==> src/rtl/adc_par_read_ctrl.sv <==
// ---------------------------------------------------------------------------
// adc_par_read_ctrl
//
// Host-side controller for the parallel-bus sound-localization ADC. It pulses
// CONVST to all four channel pairs, waits for the BUSY pulse to complete, then
// reads NUM_CH 16-bit words with one CS_N low window and one RD_N low pulse
// per word. Each word goes out on a valid/ready sample stream.
//
// Optional feature (compile-time macro ADC_PAR_READ_OVERRUN_EN):
//   adds overrun_cnt, a saturating count of start pulses seen outside IDLE.
//
// Ports:
//   XCLK          in   system clock, rising edge
//   RST           in   asynchronous active-high reset
//   start         in   single-cycle frame request (ignored outside IDLE)
//   free_run      in   chain frames back to back after GAP
//   CONVST_A..D   out  conversion start, all four identical
//   CS_N          out  chip select, active low
//   RD_N          out  read strobe, active low
//   WR_N          out  write strobe, tied high
//   BUSY          in   ADC converting, asynchronous to XCLK
//   DB[15:0]      in   ADC data bus
//   sample_data   out  captured word
//   sample_ch     out  word index within the frame
//   sample_valid  out  stream valid
//   sample_ready  in   stream ready
//   frame_done    out  one-cycle pulse after the last word is accepted
//   timeout_err   out  sticky BUSY timeout flag, cleared only by RST
//   idle          out  high while the FSM is in IDLE
//   overrun_cnt   out  (macro only) dropped start pulse count, saturating
// ---------------------------------------------------------------------------
module adc_par_read_ctrl #(
    parameter int NUM_CH        = 8,
    parameter int CONVST_HI_CYC = 2,
    parameter int RD_LO_CYC     = 1,
    parameter int RD_HI_CYC     = 1,
    parameter int GAP_CYC       = 2,
    parameter int TIMEOUT_CYC   = 1024
) (
    input  logic        XCLK,
    input  logic        RST,
    input  logic        start,
    input  logic        free_run,
    output logic        CONVST_A,
    output logic        CONVST_B,
    output logic        CONVST_C,
    output logic        CONVST_D,
    output logic        CS_N,
    output logic        RD_N,
    output logic        WR_N,
    input  logic        BUSY,
    input  logic [15:0] DB,
    output logic [15:0] sample_data,
    output logic [3:0]  sample_ch,
    output logic        sample_valid,
    input  logic        sample_ready,
    output logic        frame_done,
    output logic        timeout_err,
    output logic        idle
`ifdef ADC_PAR_READ_OVERRUN_EN
    ,
    output logic [7:0]  overrun_cnt
`endif
);

    typedef enum logic [2:0] {
        ST_IDLE  = 3'd0,
        ST_CONV  = 3'd1,
        ST_WAIT  = 3'd2,
        ST_RD_LO = 3'd3,
        ST_RD_HI = 3'd4,
        ST_HOLD  = 3'd5,
        ST_DRAIN = 3'd6,
        ST_GAP   = 3'd7
    } state_t;

    // Last-cycle values of the shared in-state cycle counter.
    localparam logic [15:0] CONV_LAST = 16'(CONVST_HI_CYC - 1);
    localparam logic [15:0] RDLO_LAST = 16'(RD_LO_CYC - 1);
    localparam logic [15:0] RDHI_LAST = 16'(RD_HI_CYC - 1);
    localparam logic [15:0] GAP_LAST  = 16'((GAP_CYC > 0) ? (GAP_CYC - 1) : 0);
    localparam logic [15:0] TMO_LAST  = 16'(TIMEOUT_CYC - 1);
    localparam logic [3:0]  K_LAST    = 4'(NUM_CH - 1);

    function automatic logic [15:0] sat_inc(input logic [15:0] v);
        return (v == 16'hFFFF) ? v : (v + 16'd1);
    endfunction

    state_t      state_r;
    state_t      state_n;
    logic [15:0] cnt_r;
    logic [15:0] cnt_n;
    logic [3:0]  k_r;
    logic [3:0]  k_n;
    logic        arm_r;
    logic        arm_n;
    logic        capture_s;
    logic        busy_meta_r;
    logic        busy_sync_r;

    logic        conv_r;
    logic        cs_n_r;
    logic        rd_n_r;
    logic [15:0] data_r;
    logic [3:0]  ch_r;
    logic        valid_r;
    logic        done_r;
    logic        timeout_r;
    logic        idle_r;

    // Two-flop synchronizer for the asynchronous BUSY input.
    always_ff @(posedge XCLK or posedge RST) begin
        if (RST) begin
            busy_meta_r <= 1'b0;
            busy_sync_r <= 1'b0;
        end else begin
            busy_meta_r <= BUSY;
            busy_sync_r <= busy_meta_r;
        end
    end

    // Next-state, word index and BUSY arming logic.
    always_comb begin
        state_n   = state_r;
        k_n       = k_r;
        arm_n     = 1'b0;
        capture_s = 1'b0;
        case (state_r)
            ST_IDLE: begin
                if (start || free_run) begin
                    state_n = ST_CONV;
                end else begin
                    state_n = ST_IDLE;
                end
            end
            ST_CONV: begin
                // A BUSY rise already visible during CONVST still arms the wait.
                arm_n = arm_r | busy_sync_r;
                if (cnt_r >= CONV_LAST) begin
                    state_n = ST_WAIT;
                end else begin
                    state_n = ST_CONV;
                end
            end
            ST_WAIT: begin
                arm_n = arm_r | busy_sync_r;
                if (arm_r && !busy_sync_r) begin
                    state_n = ST_RD_LO;
                    k_n     = 4'd0;
                end else if (cnt_r >= TMO_LAST) begin
                    state_n = ST_GAP;
                end else begin
                    state_n = ST_WAIT;
                end
            end
            ST_RD_LO: begin
                if (cnt_r >= RDLO_LAST) begin
                    capture_s = 1'b1;
                    state_n   = ST_RD_HI;
                end else begin
                    state_n = ST_RD_LO;
                end
            end
            ST_RD_HI: begin
                if (cnt_r >= RDHI_LAST) begin
                    if (k_r == K_LAST) begin
                        state_n = ST_DRAIN;
                    end else if (valid_r && !sample_ready) begin
                        state_n = ST_HOLD;
                    end else begin
                        state_n = ST_RD_LO;
                        k_n     = k_r + 4'd1;
                    end
                end else begin
                    state_n = ST_RD_HI;
                end
            end
            ST_HOLD: begin
                if (!valid_r || sample_ready) begin
                    state_n = ST_RD_LO;
                    k_n     = k_r + 4'd1;
                end else begin
                    state_n = ST_HOLD;
                end
            end
            ST_DRAIN: begin
                if (!valid_r || sample_ready) begin
                    state_n = ST_GAP;
                end else begin
                    state_n = ST_DRAIN;
                end
            end
            ST_GAP: begin
                if (cnt_r >= GAP_LAST) begin
                    if (free_run) begin
                        state_n = ST_CONV;
                    end else begin
                        state_n = ST_IDLE;
                    end
                end else begin
                    state_n = ST_GAP;
                end
            end
            default: begin
                state_n = ST_IDLE;
            end
        endcase
    end

    // In-state cycle counter; DRAIN time counts toward the CS_N-high gap so
    // CONVST follows CS_N rising by GAP_CYC cycles when the stream keeps up.
    always_comb begin
        cnt_n = 16'd0;
        if ((state_n == state_r) || ((state_r == ST_DRAIN) && (state_n == ST_GAP))) begin
            cnt_n = sat_inc(cnt_r);
        end else begin
            cnt_n = 16'd0;
        end
    end

    // FSM state, counter and registered bus strobes.
    always_ff @(posedge XCLK or posedge RST) begin
        if (RST) begin
            state_r <= ST_IDLE;
            cnt_r   <= 16'd0;
            k_r     <= 4'd0;
            arm_r   <= 1'b0;
            conv_r  <= 1'b0;
            cs_n_r  <= 1'b1;
            rd_n_r  <= 1'b1;
            idle_r  <= 1'b1;
        end else begin
            state_r <= state_n;
            cnt_r   <= cnt_n;
            k_r     <= k_n;
            arm_r   <= arm_n;
            conv_r  <= (state_n == ST_CONV);
            cs_n_r  <= !((state_n == ST_RD_LO) || (state_n == ST_RD_HI) || (state_n == ST_HOLD));
            rd_n_r  <= (state_n != ST_RD_LO);
            idle_r  <= (state_n == ST_IDLE);
        end
    end

    // Sample stream register, frame_done pulse and sticky timeout flag.
    always_ff @(posedge XCLK or posedge RST) begin
        if (RST) begin
            data_r    <= 16'd0;
            ch_r      <= 4'd0;
            valid_r   <= 1'b0;
            done_r    <= 1'b0;
            timeout_r <= 1'b0;
        end else begin
            if (capture_s) begin
                data_r  <= DB;
                ch_r    <= k_r;
                valid_r <= 1'b1;
            end else if (sample_ready) begin
                valid_r <= 1'b0;
            end else begin
                valid_r <= valid_r;
            end
            done_r <= (state_r == ST_DRAIN) && (state_n == ST_GAP);
            if ((state_r == ST_WAIT) && (state_n == ST_GAP)) begin
                timeout_r <= 1'b1;
            end else begin
                timeout_r <= timeout_r;
            end
        end
    end

`ifdef ADC_PAR_READ_OVERRUN_EN
    logic [7:0] overrun_r;

    // Saturating count of start requests that arrive while a frame is active.
    always_ff @(posedge XCLK or posedge RST) begin
        if (RST) begin
            overrun_r <= 8'd0;
        end else if (start && (state_r != ST_IDLE) && (overrun_r != 8'hFF)) begin
            overrun_r <= overrun_r + 8'd1;
        end else begin
            overrun_r <= overrun_r;
        end
    end

    assign overrun_cnt = overrun_r;
`endif

    assign CONVST_A     = conv_r;
    assign CONVST_B     = conv_r;
    assign CONVST_C     = conv_r;
    assign CONVST_D     = conv_r;
    assign CS_N         = cs_n_r;
    assign RD_N         = rd_n_r;
    assign WR_N         = 1'b1;
    assign sample_data  = data_r;
    assign sample_ch    = ch_r;
    assign sample_valid = valid_r;
    assign frame_done   = done_r;
    assign timeout_err  = timeout_r;
    assign idle         = idle_r;

endmodule

==> config.mk <==
export PLATFORM = asap7
export DESIGN_NAME = adc_par_read_ctrl
export DESIGN_NICKNAME = d
export VERILOG_FILES = /design/src/rtl/adc_par_read_ctrl.sv
export SDC_FILE = /design/constraint.sdc
export NUM_CORES = 1
export LEC_CHECK = 0
export BUFFER_PORTS_ARGS = -buffer_cell BUFx2_ASAP7_75t_R
export CAP_MARGIN = 25
export CORE_MARGIN = 1
export CORE_UTILIZATION = 30
export CORNER = WC
export CTS_BUF_LIST = BUFx4_ASAP7_75t_R BUFx8_ASAP7_75t_R
export DETAILED_ROUTE_END_ITERATION = 12
export PLACE_DENSITY = 0.59
export SETUP_SLACK_MARGIN = 50.0
export SLEW_MARGIN = 40
export SYNTH_ARGS = -nofsm -noshare
export SYNTH_HDL_FRONTEND = slang
export SYNTH_SLANG_ARGS = --single-unit
==> constraint.sdc <==
# times in ps, capacitances in fF
create_clock -name XCLK -period 608 [get_ports XCLK]
set_input_delay 30.4 -clock XCLK [delete_from_list [all_inputs] [get_ports XCLK]]
set_output_delay 30.4 -clock XCLK [all_outputs]
set_load 0.5 [all_outputs]
==> results of run 1 <==
[routing by layer]
metal  track usage (%)  up-vias  part of all wire (%)
M7                   0        -                     0
M6                   0        0                     0
M5                1.80        0                   3.6
M4                1.39       31                   6.3
M3                10.3      122                    49
M2                11.2     1618                    41
M1                   -     1134                     -
[power breakdown]
group          total [mW]  internal, mW  switching, mW  leakage [nW]
registers           0.125         0.105         0.0190           119
logic               0.195         0.101         0.0941           363
clock network      0.0372        0.0126         0.0246          10.0
[through the flow]
step / std cells / power (mW)
2_1_floorplan: 332 / 0.291
3_3_place_gp: 457 / 0.314
3_5_place_dp: 459 / 0.320
4_1_cts: 504 / 0.360
5_1_grt: 505 / 0.376
6_report: 505 / 0.357
[flip-flops by register name, indices dropped and copies added (netlist names), 3 cells and up]
name	count
cnt_r	16
k_r	4
sample_ch	4
sample_data	16
state_r	3
[how the worst min path moves through the flow]
| stage | from | end | slack [ps] | depth (start not counted) |
|---|---|---|---|---|
| after detailed placement | BUSY | busy_meta_r$_DFF_PP0_ | 38 | 1 |
| after global placement | BUSY | busy_meta_r$_DFF_PP0_ | 38 | 1 |
| final | sample_ready | sample_valid$_DFFE_PP0P_ | 14 | 4 |
| after floorplan | BUSY | busy_meta_r$_DFF_PP0_ | 12 | 0 |
| after CTS | sample_ready | sample_valid$_DFFE_PP0P_ | 11 | 4 |
| after global routing | sample_ready | sample_valid$_DFFE_PP0P_ | 9 | 4 |
[worst min-delay path, cell delays in order]
cell and delay [ps]:
BUFx2 20, BUFx2 23, OR2x2 36, NAND2x1 17
[cell usage after synthesis (all sizes together), types with 6 or more instances]
cell / count / area share, %
INV: 44 / 4.7
NAND2: 29 / 6.3
XOR2: 6 / 2.3
DFFASRHQN: 53 / 49
NOR2: 9 / 1.9
BUF: 19 / 4.2
AND2: 11 / 2.5
OA21: 29 / 7.2
AND4: 9 / 2.2
AND3: 15 / 3.5
OR3: 13 / 2.8
[kinds of logic (layout without fill, tap and decap cells)]
kind of cell	after synthesis	after routing	synth area share [%]
simple gates	107	107	25.9
buf+inv	63	150	8.95
flops	53	53	48.7
compound gates	44	44	12.1
xor+xnor	10	10	3.89
fa+ha+maj	1	1	0.318
other cells	1	54	0.106
[cells in the final DEF (no fill, tap or decap), types with 5 or more instances in the layout]
cell | netlist | layout
AND2x2 | 10 | 10
AND3x1 | 14 | 14
AND4x1 | 9 | 9
BUFx2 | 14 | 95
BUFx4 | 0 | 5
DFFASRHQNx1 | 53 | 53
INVx1 | 43 | 42
NAND2x1 | 28 | 28
NOR2x1 | 9 | 9
OA21x2 | 29 | 29
OR3x1 | 13 | 13
TIEHIx1 | 1 | 54
XOR2x2 | 6 | 6
[timing repair]
item,in CTS,in global routing
setup buffers,0,1
endpoints found under the setup margin,0,1
hold endpoints to repair,35,0
hold buffers,38,0
[layout make-up]
type	instances	area [um2]
Fill cell	652	82.9
Tie cell	54	2.36
Clock buffer	5	0.510
Timing Repair Buffer	99	7.54
Multi-Input combinational cell	162	17.4
Clock inverter	2	0.131
Sequential cell	53	20.1
Tap cell	86	2.51
Inverter	44	1.95
==> impl_metrics.ini, run 1 <==
[critical_path]
rr_startpoint = cnt_r[11]$_DFFE_PP0P_
worstSetupPathType = flip-flop to flip-flop
critPathCaptureType = flip-flop
endpoint = k_r[2]$_DFFE_PP0P_
startpoint = cnt_r[11]$_DFFE_PP0P_
cp_max_fo = 11
r2r_setup_slack_ps = 70
cp_num_buf_inv = 0
arrival_ps = 595
path_cells = AND4x1, AND3x4, AND5x2, AO221x1, OA21x2, AND5x1, AO21x1
slowest_delay_ps = 112
critical-path-top-delay-family = simple AND/OR/NAND/NOR gates
cp_slowest_cell = DFFASRHQNx1
r2r_end = k_r[2]$_DFFE_PP0P_
reg2reg_depth = 7
cp.depth = 7
start_kind = flip-flop
worstPathRequired_ps = 666

[sta]
final-hold-violation-count = 0
fin_crit_ps = 538
fmax_mhz = 1860
max_slew_margin_pct = 59.2
hold_ws_ps = 13.7
drv_slew = 0
setup_viol = 0
fin_ws_ps = 70.4
rsz0062_at_grt = false
fin_tns_setup_ps = 0
tightestPinTransition_ps = 130
clock_skew_ps = 6.80
period_share_pct = 88.4

[cts]
htree_levels = 2
numClockSinks = 53
cts_tree = done
clk_latency_ps = 86
root_buffer = BUFx4
clkSlewWorstSetupHoldPaths_ps = 43
clockBufferDepth = 2
ctsResizeCount = 0
cts_made_buffers = 5

[die]
initial_core_util_pct = 30.4
core_area_um2 = 135
fp.dieW_um = 13.7
pin_count = 53
die_area_um2 = 188
die_h_um = 13.7
rows = 43

[place]
dp_hpwl_um = 551
pre_cts_ws_ps = 67.4
numPortBuffers = 51
place_area_um2 = 49.0
gp_congestion = 0.519

[routing]
drcViolationCount = 0
antenna_left = 0
via_per_inst = 5.75
wl_m2_um = 302
m3_length_um = 364
routed_wl_um = 742
drt_pass1_iterations = 3
first_iter_violations = 62
vias = 2905
wl_m4_um = 47
wire_per_inst_um = 1.47

[min_path]
hold_class = input port to flip-flop

[power]
ir_drop_v = 0.00221
p_per_area_nw_per_um2 = 6800
p_leak_nw = 492

[synthesis]
ys_seq_elements = 53
synth_flop_cell = DFFASRHQNx1
avgSynthCellArea_um2 = 0.148
synth_area_um2 = 41.2
yosysUniqueCellTypes = 40
ys_async_sr_fraction_pct = 100
postSynthCellCount = 279
seq_area_frac_synth_pct = 48.7
yosysWarningCount = 1

[global_routing]
grt_util_all_layers_pct = 5.06
grt_first_pass_wirelength_um = 1280
grt_max_degree = 20
grt_pass1_vias = 2791
overflow = 0

[final_layout]
final_area_um2 = 52.5
num_antenna_cells = 0
nNetsFinal = 441
utilization_pct = 38.8
drive_gt1_share_pct = 41.3
syn_to_final_growth_pct = 27.3

[flow_run]
maxCapViolations = 0

[status]
status = finished, final reports clean
(Power assumes the default switching activity.)
==> inputs of run 2 (changes only) <==
--- a/config.mk
+++ b/config.mk
@@ -7,12 +7,14 @@
 export LEC_CHECK = 0
 export BUFFER_PORTS_ARGS = -buffer_cell BUFx2_ASAP7_75t_R
 export CAP_MARGIN = 25
+export CELL_PAD_IN_SITES_DETAIL_PLACEMENT = 1
+export CELL_PAD_IN_SITES_GLOBAL_PLACEMENT = 1
 export CORE_MARGIN = 1
 export CORE_UTILIZATION = 30
 export CORNER = WC
 export CTS_BUF_LIST = BUFx4_ASAP7_75t_R BUFx8_ASAP7_75t_R
 export DETAILED_ROUTE_END_ITERATION = 12
-export PLACE_DENSITY = 0.59
+export PLACE_DENSITY = 0.67
 export SETUP_SLACK_MARGIN = 50.0
 export SLEW_MARGIN = 40
 export SYNTH_ARGS = -nofsm -noshare
==> run 2 against run 1 <==
Effect of this change:
- combinational power is essentially flat
- wire length grew 9.3%
- clock-buffer cell count grew 1
- final area grew 0.11%
- via count shrank 1.0%
==> impl_metrics.ini, run 2 (synthesis gave the netlist of run 1 again) <==
[status]
status = finished, final reports clean

[critical_path]
rr_startpoint = cnt_r[10]$_DFFE_PP0P_
cp_slowest_cell = DFFASRHQNx1
slowest_delay_ps = 118
path_common_cell = AND2x2
critPathCaptureType = flip-flop
worstPathRequired_ps = 667
path_cells = BUFx2, OR3x1, OR5x1, NOR3x1, NOR2x1, AND2x2, XNOR2x2, AND2x2
r2r_end = cnt_r[5]$_DFFE_PP0P_
critical-path-top-delay-family = simple AND/OR/NAND/NOR gates
r2r_setup_slack_ps = 68
cp_max_fo = 5
reg2reg_depth = 8
start_kind = flip-flop
arrival_ps = 599
startpoint = cnt_r[10]$_DFFE_PP0P_
worstSetupPathType = flip-flop to flip-flop
cp_num_buf_inv = 1

[sta]
clock_skew_ps = 6.51
setup_viol = 0
drv_slew = 0
period_share_pct = 88.9
rsz0062_at_grt = false
fin_tns_setup_ps = 0
fmax_mhz = 1850
final-hold-violation-count = 0
fin_crit_ps = 540
max_slew_margin_pct = 52.4
tightestPinTransition_ps = 152

[cts]
numClockSinks = 53
root_buffer = BUFx4
clk_latency_ps = 87
cts_tree = done
clockBufferDepth = 2
cts_made_buffers = 5
clkSlewWorstSetupHoldPaths_ps = 42
htree_levels = 2

[final_layout]
drive_gt1_share_pct = 41.4
fill_cells = 827
most-common-layout-cells = BUFx2, TIEHIx1, DFFASRHQNx1
layoutNonFillerInstCount = 506
nNetsFinal = 441
syn_to_final_growth_pct = 27.5
num_antenna_cells = 0
layout_commonest_cell = BUFx2

[power]
p_per_area_nw_per_um2 = 6880
ir_drop_v = 0.00259
p_leak_nw = 493

[routing]
antenna_left = 0
routed_wl_um = 811
vias = 2875
via_per_inst = 5.68
wire_per_inst_um = 1.60
first_iter_violations = 47
drcViolationCount = 0
drt_pass1_iterations = 4

[global_routing]
overflow = 0
grt_max_degree = 42
grt_first_pass_wirelength_um = 1340
grt_pass1_vias = 2780
grt_util_all_layers_pct = 5.43

[min_path]
whs_path_depth = 4
hold_class = input port to flip-flop
hold_start = sample_ready
min_to = sample_valid$_DFFE_PP0P_

[place]
dp_hpwl_um = 577
gp_congestion = 0.519
numPortBuffers = 51
dp_cells = 456

[die]
rows = 43
die_h_um = 13.7
initial_core_util_pct = 30.4
die_area_um2 = 188
core_area_um2 = 135
pin_count = 53
fp.dieW_um = 13.7

[flow_run]
maxCapViolations = 0
-- run 2: cell count changes in the layout (fill, tap and decap cells not counted) --
| cell | delta |
|---|---|
| BUFx4 | +1 |
| INVx2 | -1 |
| BUFx6f | +1 |
| INVx3 | -1 |
| BUFx12 | -1 |
| INVx4 | +2 |
-- run 2: worst min-delay path, stage by stage --
cell and delay [ps]:
BUFx2 20, BUFx2 23, OR2x2 38, NAND2x1 17
-- run 2: report_power, final --
| group | internal (mW) | total [mW] | switching (mW) |
|---|---|---|---|
| combinational | 0.0994 | 0.196 | 0.0959 |
| clock | 0.0153 | 0.0412 | 0.0258 |
| sequential | 0.105 | 0.124 | 0.0189 |
| total | 0.220 | 0.361 | 0.141 |
-- run 2: metrics by stage --
stage	setup WS, ps	util (%)	cell area (um2)	power (mW)	hold WS, ps
after floorplan	97.7	-	43.5	0.291	11.5
after global placement	76.7	35.8	48.5	0.314	37.5
after detailed placement	67.7	35.8	48.5	0.317	37.8
after CTS	63.6	38.4	52.1	0.361	10.7
after global routing	57.3	38.8	52.5	0.380	8.79
final	67.8	38.8	52.5	0.361	13.7
-- run 2: what timing repair did --
action,CTS,global route
hold endpoints to repair,39,0
setup endpoints to repair,0,1
hold buffers,38,0
setup buffers,0,2
gates resized for setup,0,0
-- run 2: layout make-up --
cell class / instances / area [um2] / share of cell area (%)
timing repair buffer: 99 / 7.45 / 14.2
clock buffer: 6 / 0.612 / 1.17
multi-input combinational: 162 / 17.4 / 33.1
sequential: 53 / 20.1 / 38.2
clock inverter: 2 / 0.175 / 0.333
inverter: 44 / 1.95 / 3.72
tie: 54 / 2.36 / 4.50
tap: 86 / 2.51 / 4.77
-- run 2: how the worst max path moves through the flow --
| stage | endpoint | slack [ps] | cells after the start |
|---|---|---|---|
| global route | cnt_r[5]$_DFFE_PP0P_ | 57 | 8 |
| CTS | k_r[2]$_DFFE_PP0P_ | 64 | 7 |
| finish | cnt_r[5]$_DFFE_PP0P_ | 68 | 8 |
| global placement | k_r[2]$_DFFE_PP0P_ | 77 | 7 |
| floorplan | cnt_r[5]$_DFFE_PP0P_ | 98 | 7 |
| detailed placement | k_r[2]$_DFFE_PP0P_ | 68 | 7 |
-- run 2: layer usage --
metal	track usage [%]	wire [um]
M2	11.8	331
M3	11.1	403
M4	1.81	47
M5	1.67	28
M6	0	0
M7	0	0
==> inputs of run 3 (changes only) <==
--- a/config.mk
+++ b/config.mk
@@ -10,11 +10,12 @@
 export CELL_PAD_IN_SITES_DETAIL_PLACEMENT = 1
 export CELL_PAD_IN_SITES_GLOBAL_PLACEMENT = 1
 export CORE_MARGIN = 1
-export CORE_UTILIZATION = 30
+export CORE_UTILIZATION = 45
 export CORNER = WC
 export CTS_BUF_LIST = BUFx4_ASAP7_75t_R BUFx8_ASAP7_75t_R
+export CTS_CLUSTER_DIAMETER = 20
 export DETAILED_ROUTE_END_ITERATION = 12
-export PLACE_DENSITY = 0.67
+export PLACE_DENSITY = 0.89
 export SETUP_SLACK_MARGIN = 50.0
 export SLEW_MARGIN = 40
 export SYNTH_ARGS = -nofsm -noshare
==> run 3 against run 2 <==
Effect of this change:
- via count increased by 2.6%
- global-route usage increased by 2.5 points
- critical endpoint is now k_r[2]$_DFFE_PP0P_
- clock-buffer cell count unchanged
- critical path type unchanged
- clock power is essentially flat
==> impl_metrics.ini, run 3 (synthesis gave the netlist of run 1 again) <==
[final_layout]
fill_cells = 667
layout_commonest_cell = BUFx2
syn_to_final_growth_pct = 26.3
seqCellArea_um2 = 20.1
drive_gt1_share_pct = 41.1
num_antenna_cells = 0
most-common-layout-cells = BUFx2, TIEHIx1, DFFASRHQNx1
multi_input_comb_area_um2 = 17.4
nNetsFinal = 439

[die]
die_h_um = 11.6
rows = 35
initial_core_util_pct = 45.9
core_area_um2 = 89.8
fp.dieW_um = 11.6
die_area_um2 = 134
pin_count = 53

[routing]
vias = 2949
wl_m4_um = 42
routed_wl_um = 889
drt_pass1_iterations = 2
wl_m2_um = 316
drcViolationCount = 0
first_iter_violations = 60
m3_length_um = 501
antenna_left = 0
via_per_inst = 6.04
wire_per_inst_um = 1.82

[status]
status = finished, final reports clean

[cts]
clkSlewWorstSetupHoldPaths_ps = 43
numClockSinks = 53
cts_made_buffers = 5
cts_tree = done
cts_setup_buffers = 0
htree_levels = 2
clockBufferDepth = 2
clk_latency_ps = 85
root_buffer = BUFx4

[min_path]
hold_start = sample_ready
min_to = sample_valid$_DFFE_PP0P_
hold_class = input port to flip-flop
whs_path_depth = 4

[sta]
clock_skew_ps = 5.88
rsz0062_at_grt = false
fmax_mhz = 1850
fin_ws_ps = 67.0
tightestPinTransition_ps = 156
setup_viol = 0
fin_crit_ps = 541
period_share_pct = 89.0
drv_slew = 0
max_slew_margin_pct = 51.4
final-hold-violation-count = 0
fin_tns_setup_ps = 0

[critical_path]
arrival_ps = 601
rr_startpoint = cnt_r[10]$_DFFE_PP0P_
r2r_end = k_r[2]$_DFFE_PP0P_
worstSetupPathType = flip-flop to flip-flop
slowest_delay_ps = 118
critPathCaptureType = flip-flop
r2r_setup_slack_ps = 67
cp_num_buf_inv = 0
reg2reg_depth = 7
cp_max_fo = 11
cp_slowest_cell = DFFASRHQNx1
worstPathRequired_ps = 667
start_kind = flip-flop
path_cells = AND4x1, AND3x4, AND5x2, AO221x1, OA21x2, AND5x1, AO21x1
critical-path-top-delay-family = simple AND/OR/NAND/NOR gates

[power]
ir_drop_v = 0.00246
p_leak_nw = 493
total_power_uw = 366
p_per_area_nw_per_um2 = 7040

[global_routing]
grt-busiest-layer = M3
grt_max_degree = 42
grt_util_all_layers_pct = 7.91
grt_util_m3_pct = 18.5
grt_first_pass_wirelength_um = 1400
m4_usage_pct = 1.75
grt_pass1_vias = 2893
grt_use_m2_pct = 15.8
overflow = 0

[place]
pre_cts_ws_ps = 73.9
gp_congestion = 0.542
numPortBuffers = 51
dp_hpwl_um = 597

[flow_run]
maxCapViolations = 0
## run 3: through the flow
step                cells  utilization (%)  hold slack, ps  instance area [um2]
floorplan             332                -            11.5                 43.5
global placement      440             53.5            37.4                 48.0
detailed placement    440             53.5            38.1                 48.0
CTS                   483             57.2         0.00580                 51.4
global route          488             58.0            11.8                 52.1
finish                488             58.0            14.2                 52.1
## run 3: report_power, final
group	total [mW]	internal, mW	switching (mW)
registers	0.125	0.105	0.0198
clock network	0.0409	0.0154	0.0254
logic	0.200	0.101	0.0987
total	0.366	0.222	0.144
## run 3: repair_timing
item | CTS | global route
resized for setup | 0 | 0
hold buffers | 35 | 3
hold endpoints to repair | 48 | 3
## run 3: area by class of cell
cell class,instances,area share [%]
sequential,53,38.6
inverter,44,3.78
tap,70,3.92
clock buffer,6,1.18
timing repair buffer,97,14.2
multi-input combinational,162,33.4
tie,54,4.54
clock inverter,2,0.336
## run 3: routing by layer
layer,vias up,share of wire [%]
M7,-,0
M1,1131,-
M5,0,3.4
M2,1658,36
M6,0,0
M4,33,4.7
M3,127,56
## run 3: how the worst max path moves through the flow
stage	start	to	slack, ps	cells after the start
global placement	cnt_r[10]$_DFFE_PP0P_	k_r[2]$_DFFE_PP0P_	83	7
CTS	cnt_r[10]$_DFFE_PP0P_	k_r[2]$_DFFE_PP0P_	68	7
floorplan	cnt_r[0]$_DFFE_PP0P_	cnt_r[5]$_DFFE_PP0P_	98	7
detailed placement	cnt_r[10]$_DFFE_PP0P_	k_r[2]$_DFFE_PP0P_	74	7
finish	cnt_r[10]$_DFFE_PP0P_	k_r[2]$_DFFE_PP0P_	67	7
global route	cnt_r[10]$_DFFE_PP0P_	k_r[2]$_DFFE_PP0P_	54	7
## run 3: worst register-to-register path: stages, from the launching register on
cell and delay (ps):
DFFASRHQNx1 118, AND4x1 66, AND3x4 49, AND5x2 64, AO221x1 53, OA21x2 69
AND5x1 72, AO21x1 26
